File: src/rtl/sc_schedule_controller_if.sv
// Schedule interface between the SC decoder sequencer and its consumers
// (partial-sums distributor, PE array and LLR-memory control).
//
// Parameters
//   n  log2 code length N
//   p  log2 PE count P
//
// Signals
//   en            start request
//   hold          stall from LLR memory
//   decoder_busy  codeword in progress
//   bit_index     current decoded bit i
//   stage_index   current stage s (n-1 = channel side, 0 = decision side)
//   exe_index     execution slice within stage s
//   fg_sel        0 = f function, 1 = g function
//   pe_valid      step on the outputs is valid this cycle
//   done          one-cycle pulse when the codeword is finished
//
// Modports
//   master  the sequencer: takes en/hold, drives the schedule
//   slave   the consumer side
interface sc_schedule_controller_if #(
    parameter int n = 3,
    parameter int p = 1
) ();
    localparam int SW = $clog2(n);
    localparam int EW = n - p;

    logic          en;
    logic          hold;
    logic          decoder_busy;
    logic [n-1:0]  bit_index;
    logic [SW-1:0] stage_index;
    logic [EW-1:0] exe_index;
    logic          fg_sel;
    logic          pe_valid;
    logic          done;

    modport master (
        input  en, hold,
        output decoder_busy, bit_index, stage_index, exe_index, fg_sel, pe_valid, done
    );

    modport slave (
        output en, hold,
        input  decoder_busy, bit_index, stage_index, exe_index, fg_sel, pe_valid, done
    );
endinterface

File: src/rtl/sc_schedule_controller.sv
// Sequencer of the semi-parallel SC decoder. Walks a codeword through bits
// 0..N-1 and, for every bit, issues the stage/execution steps for the 2**p
// PE array. All outputs are registered.
//
// Ports
//   clk    clock, rising edge
//   rst_n  asynchronous active-low reset
//   sif    schedule interface (master modport): en/hold in, schedule out
//
// state | meaning
// ------+---------------------------------------------------------------
// IDLE  | waiting for en; schedule parked at (0, n-1, 0)
// RUN   | one step per cycle while hold is low; hold freezes the step
// DONE  | one-cycle done pulse, then back to IDLE
module sc_schedule_controller #(
    parameter int n = 3,
    parameter int p = 1
) (
    input  logic                     clk,
    input  logic                     rst_n,
    sc_schedule_controller_if.master sif
);
    localparam int SW = $clog2(n);
    localparam int EW = n - p;

    localparam logic [SW-1:0] STAGE_TOP = SW'(n - 1);
    localparam logic [n-1:0]  BIT_LAST  = '1;

    typedef enum logic [1:0] {
        ST_IDLE,
        ST_RUN,
        ST_DONE
    } state_t;

    state_t        state_q, state_d;
    logic [n-1:0]  bit_q, bit_d;
    logic [SW-1:0] stage_q, stage_d;
    logic [EW-1:0] exe_q, exe_d;
    logic          busy_q, busy_d;
    logic          fg_q, fg_d;
    logic          valid_q, valid_d;
    logic          done_q, done_d;

    // Start stage of a new bit: trailing-zero count of its index.
    function automatic logic [SW-1:0] ctz(input logic [n-1:0] v);
        logic [SW-1:0] r;
        r = '0;
        for (int i = n - 1; i >= 0; i--) begin
            if (v[i]) r = SW'(i);
        end
        return r;
    endfunction

    // Last execution slice of stage s: E(s)-1.
    function automatic logic [EW-1:0] exe_last(input logic [SW-1:0] s);
        if (int'(s) >= p) return EW'((1 << (int'(s) - p)) - 1);
        return '0;
    endfunction

    always_ff @(posedge clk or negedge rst_n) begin
        if (!rst_n) begin
            state_q <= ST_IDLE;
            bit_q   <= '0;
            stage_q <= STAGE_TOP;
            exe_q   <= '0;
            busy_q  <= 1'b0;
            fg_q    <= 1'b0;
            valid_q <= 1'b0;
            done_q  <= 1'b0;
        end else begin
            state_q <= state_d;
            bit_q   <= bit_d;
            stage_q <= stage_d;
            exe_q   <= exe_d;
            busy_q  <= busy_d;
            fg_q    <= fg_d;
            valid_q <= valid_d;
            done_q  <= done_d;
        end
    end

    always_comb begin
        state_d = state_q;
        bit_d   = bit_q;
        stage_d = stage_q;
        exe_d   = exe_q;
        busy_d  = busy_q;
        valid_d = 1'b0;
        done_d  = 1'b0;

        case (state_q)
            ST_IDLE: begin
                if (sif.en) begin
                    state_d = ST_RUN;
                    bit_d   = '0;
                    stage_d = STAGE_TOP;
                    exe_d   = '0;
                    busy_d  = 1'b1;
                    valid_d = 1'b1;
                end
            end
            ST_RUN: begin
                if (sif.hold) begin
                    valid_d = 1'b0;
                end else if (!valid_q) begin
                    // Coming out of a stall: reissue the frozen step unchanged.
                    valid_d = 1'b1;
                end else if (exe_q != exe_last(stage_q)) begin
                    exe_d   = exe_q + 1'b1;
                    valid_d = 1'b1;
                end else if (stage_q != '0) begin
                    stage_d = stage_q - 1'b1;
                    exe_d   = '0;
                    valid_d = 1'b1;
                end else if (bit_q == BIT_LAST) begin
                    state_d = ST_DONE;
                    busy_d  = 1'b0;
                    done_d  = 1'b1;
                end else begin
                    bit_d   = bit_q + 1'b1;
                    stage_d = ctz(bit_q + 1'b1);
                    exe_d   = '0;
                    valid_d = 1'b1;
                end
            end
            ST_DONE: begin
                state_d = ST_IDLE;
                bit_d   = '0;
                stage_d = STAGE_TOP;
                exe_d   = '0;
            end
            default: begin
                state_d = ST_IDLE;
                busy_d  = 1'b0;
            end
        endcase

        fg_d = bit_d[stage_d];
    end

    assign sif.decoder_busy = busy_q;
    assign sif.bit_index    = bit_q;
    assign sif.stage_index  = stage_q;
    assign sif.exe_index    = exe_q;
    assign sif.fg_sel       = fg_q;
    assign sif.pe_valid     = valid_q;
    assign sif.done         = done_q;
endmodule

File: src/flat_wrapper.sv
// flat-port wrapper written by rule: the top's interface ports become plain ports
module sc_schedule_controller_flat 
#(
    parameter int n = 3,
    parameter int p = 1
)
  (clk, rst_n, sif_en, sif_hold, sif_decoder_busy, sif_bit_index, sif_stage_index, sif_exe_index, sif_fg_sel, sif_pe_valid, sif_done);
  sc_schedule_controller_if #(.n(n), .p(p)) sif_i ();
  input  logic clk;
  input  logic rst_n;
  input wire logic [$bits(sif_i.en)-1:0] sif_en;
  input wire logic [$bits(sif_i.hold)-1:0] sif_hold;
  output wire logic [$bits(sif_i.decoder_busy)-1:0] sif_decoder_busy;
  output wire logic [$bits(sif_i.bit_index)-1:0] sif_bit_index;
  output wire logic [$bits(sif_i.stage_index)-1:0] sif_stage_index;
  output wire logic [$bits(sif_i.exe_index)-1:0] sif_exe_index;
  output wire logic [$bits(sif_i.fg_sel)-1:0] sif_fg_sel;
  output wire logic [$bits(sif_i.pe_valid)-1:0] sif_pe_valid;
  output wire logic [$bits(sif_i.done)-1:0] sif_done;
  assign sif_i.en = sif_en;
  assign sif_i.hold = sif_hold;
  assign sif_decoder_busy = sif_i.decoder_busy;
  assign sif_bit_index = sif_i.bit_index;
  assign sif_stage_index = sif_i.stage_index;
  assign sif_exe_index = sif_i.exe_index;
  assign sif_fg_sel = sif_i.fg_sel;
  assign sif_pe_valid = sif_i.pe_valid;
  assign sif_done = sif_i.done;
  sc_schedule_controller #(.n(n), .p(p)) u_core (.clk(clk), .rst_n(rst_n), .sif(sif_i));
endmodule
File: config.mk
export PLATFORM = asap7
export DESIGN_NAME = sc_schedule_controller_flat
export DESIGN_NICKNAME = d
export VERILOG_FILES = /design/src/rtl/sc_schedule_controller_if.sv /design/src/rtl/sc_schedule_controller.sv /design/src/flat_wrapper.sv
export SDC_FILE = /design/constraint.sdc
export NUM_CORES = 1
export LEC_CHECK = 0
export BUFFER_PORTS_ARGS = -buffer_cell BUFx4_ASAP7_75t_R
export CORE_MARGIN = 1
export CORE_UTILIZATION = 50
export CORNER = BC
export DETAILED_ROUTE_END_ITERATION = 10
export GPL_TIMING_DRIVEN = 0
export PLACE_DENSITY_LB_ADDON = 0.15
export SLEW_MARGIN = 20
export SYNTH_ARGS = -nofsm -noshare
export SYNTH_HDL_FRONTEND = slang
export SYNTH_SLANG_ARGS = --single-unit
File: constraint.sdc
# times in ps, capacitances in fF
create_clock -name clk -period 400 [get_ports clk]
set_input_delay 80 -clock clk [delete_from_list [all_inputs] [get_ports clk]]
set_output_delay 80 -clock clk [all_outputs]
set_load 5 [all_outputs]
==> reports/qor.yml <==
grt:
  grt_pass1_vias: 825
  grtUsageTotal: 0.0567
  grt_overflow_total: 0
  grt_first_pass_wirelength_um: 317
  grt_max_degree: 14
timing:
  setup_tns_ps: 0
  slew_headroom: 0.857
  rsz0062_at_grt: "false"
  finalMaxSlewViolations: 0
  setup_viol: 0
  fin_skew_ps: 2.42
  whs_ps: 47.6
  post-route-min-period_ps: 214
  tightest_slew_ps: 45.9
  fin_crit_sh: 0.534
  finalHoldViolCount: 0
  fmax_mhz: 4680
floorplanning:
  coreArea_um2: 21.3
  die_w_um: 6.70
  initial_core_util: 0.518
  die_area_um2: 44.9
  die_h_um: 6.70
  rows: 17
  io_pins: 15
clock_network:
  clock_latency_ps: 31
  htreeDepth: 1
  cts_buffer_depth: 2
  postCtsHoldBufs: 0
  tritoncts: "built"
  cts_setup_buffers: 0
  clock-sinks: 13
  cts_buffers: 3
  path_clk_slew_ps: 18
  cts_root_buf: "BUFx2"
  cts-resized-gates: 0
power_and_ir_drop:
  p_sw_uw: 124
  p_int_uw: 157
  leakage_nw: 6.90
  clkPwrFrac: 0.104
  pwr_density_cell_mw_per_mm2: 19700
  pwr-share-comb: 0.577
  netSwitchingFraction: 0.442
  seqPwrFrac: 0.319
  peakVddDrop_uv: 5600
routing:
  routed_wl_um: 182
  drc: 0
  drt_first_iter_violations: 5
  dr_wl_m3_um: 92
  route.m4.wl_um: 16
  ant_nets: 0
  drt-wirelength-per-cell_um: 1.26
  wl_m2_um: 63
  drtPass1Iterations: 3
  viasPerCell: 5.63
  route.vias.total: 811
worst_setup_path:
  crit_start: "u_core.sif.exe_index[0]$_DFFE_PN0P_"
  critPathCaptureType: "output port"
  reg2reg_from: "u_core.state_q[1]$_DFFE_PN0P_"
  crit_fanout: 7
  cp-start-kind: "flip-flop"
  cp.required_ps: 320
  cp.arrival_ps: 134
  crit_type: "flip-flop to output port"
outcome:
  status: "completed"
logic_synthesis:
  syn_inst: 80
  synth_top_area_frac: 0.446
  yosysSeqAreaShare: 0.446
  synth-seq-cells: 13
  synth.avg_cell_area_um2: 0.138
  synth_area_leader_cell: "DFFASRHQNx1"
  synth_cell_types: 26
  yosysWarnings: 1
  netlist_area_um2: 11.0
  ys_top_cells_by_area: "DFFASRHQNx1 (45%), INVx1 (6.3%), AOI211x1 (4.8%), AO21x1 (4.0%), NAND2x1 (4.0%)"
placement:
  gp_congestion: 0.494
  dp_hpwl_um: 150
  io_buffers: 14
min_path:
  min_path_type: "primary input to asynchronous set/reset pin"
flow_run:
  maxCapViolations: 0
cells_and_area:
  fin_nets: 115
  area_delta_synth_final_pct: 29.3
  drive_gt1_frac: 0.318
  diodes: 0
==> final timing paths <==
| check | end | slack [ps] | cells after the start |
|---|---|---|---|
| max in group asynchronous | u_core.sif.stage_index[1]$_DFF_PN1_ | 330 | 1 |
| worst min-delay path | u_core.sif.fg_sel$_DFF_PN0_ | 48 | 1 |
| min in group clk | u_core.sif.bit_index[1]$_DFF_PN0_ | 50 | 1 |
| worst min register to register | u_core.sif.bit_index[1]$_DFF_PN0_ | 50 | 1 |
| worst max register to register | u_core.sif.fg_sel$_DFF_PN0_ | 189 | 6 |
| worst max-delay path | sif_exe_index[0] | 186 | 2 |
==> state kept, by name, indices dropped and copies added (netlist names) <==
name / cells
u_core.sif.fg_sel: 1
u_core.sif.done: 1
u_core.sif.bit_index: 3
u_core.sif.decoder_busy: 1
u_core.state_q: 2
u_core.sif.pe_valid: 1
u_core.sif.stage_index: 2
u_core.sif.exe_index: 2
==> power groups by stage <==
stage               registers (mW)  logic, mW  clock network [mW]
floorplan                   0.0888      0.124                   0
global placement            0.0907      0.162                   0
detailed placement          0.0912      0.163                   0
CTS                         0.0899      0.164              0.0292
global route                0.0912      0.170              0.0306
finish                      0.0899      0.163              0.0292
==> cells by family after synthesis <==
kind of cell / share of synthesized area
AO/OA/AOI/OAI: 0.242
buffers and inverters: 0.0766
flip-flops: 0.446
other: 0.00396
AND/OR/NAND/NOR: 0.231
==> stage by stage <==
| stage | setup slack, ps | std cells | utilization | cell area, um2 | total power [mW] |
|---|---|---|---|---|---|
| 6_report | 186 | 144 | 0.670 | 14.3 | 0.282 |
| 5_1_grt | 181 | 144 | 0.670 | 14.3 | 0.292 |
| 4_1_cts | 187 | 144 | 0.670 | 14.3 | 0.283 |
| 3_5_place_dp | 165 | 140 | 0.656 | 14.0 | 0.254 |
| 3_3_place_gp | 166 | 140 | 0.656 | 14.0 | 0.252 |
| 2_1_floorplan | 192 | 92 | - | 11.6 | 0.213 |
==> cells in the final DEF (no fill, tap or decap), types with 2 or more instances in the layout <==
cell type / n
TIEHIx1: 13
DFFASRHQNx1: 13
NOR2x1: 3
BUFx2: 6
AND4x2: 2
OAI21x1: 3
OA21x2: 4
NAND2x1: 5
AOI21x1: 2
AND2x2: 2
AO32x1: 3
OA211x2: 2
INVx1: 16
BUFx4: 14
AOI211x1: 3
AND3x1: 3
AO21x1: 5
OR2x2: 2
==> worst max-delay path, cell delays in order, from the launching register on <==
cell,delay [ps]
DFFASRHQNx1,60
INVx1,18
BUFx4,25
==> metal layers <==
metal / up-vias / GRT usage / share of wire
M7: - / 0 / 0
M6: 0 / 0 / 0
M5: 0 / 0.0289 / 0.049
M4: 12 / 0.0262 / 0.088
M3: 37 / 0.119 / 0.51
M2: 441 / 0.105 / 0.35
M1: 321 / - / -
==> Yosys cell counts, drive strengths merged <==
cell type,instances
NAND2,5
DFFASRHQN,13
AND5,1
AND3,4
AO22,1
TIEHI,1
AND2,2
AND4,3
AO21,5
AOI211,3
NOR2,3
OA21,4
OAI21,3
OR3,1
NAND3,1
AO32,3
OA211,2
OR4,2
INV,16
OR2,3
BUF,2
AOI21,2
==> final cells by class <==
| type | instances | area, um2 |
|---|---|---|
| buffer | 2 | 0.146 |
| clock buffer | 4 | 0.292 |
| fill | 133 | 7.04 |
| inverter | 16 | 0.700 |
| multi-input combinational | 48 | 5.22 |
| sequential | 13 | 4.93 |
| tap | 34 | 0.991 |
| tie | 13 | 0.569 |
| timing repair buffer | 14 | 1.43 |
(Power assumes the default switching activity.)
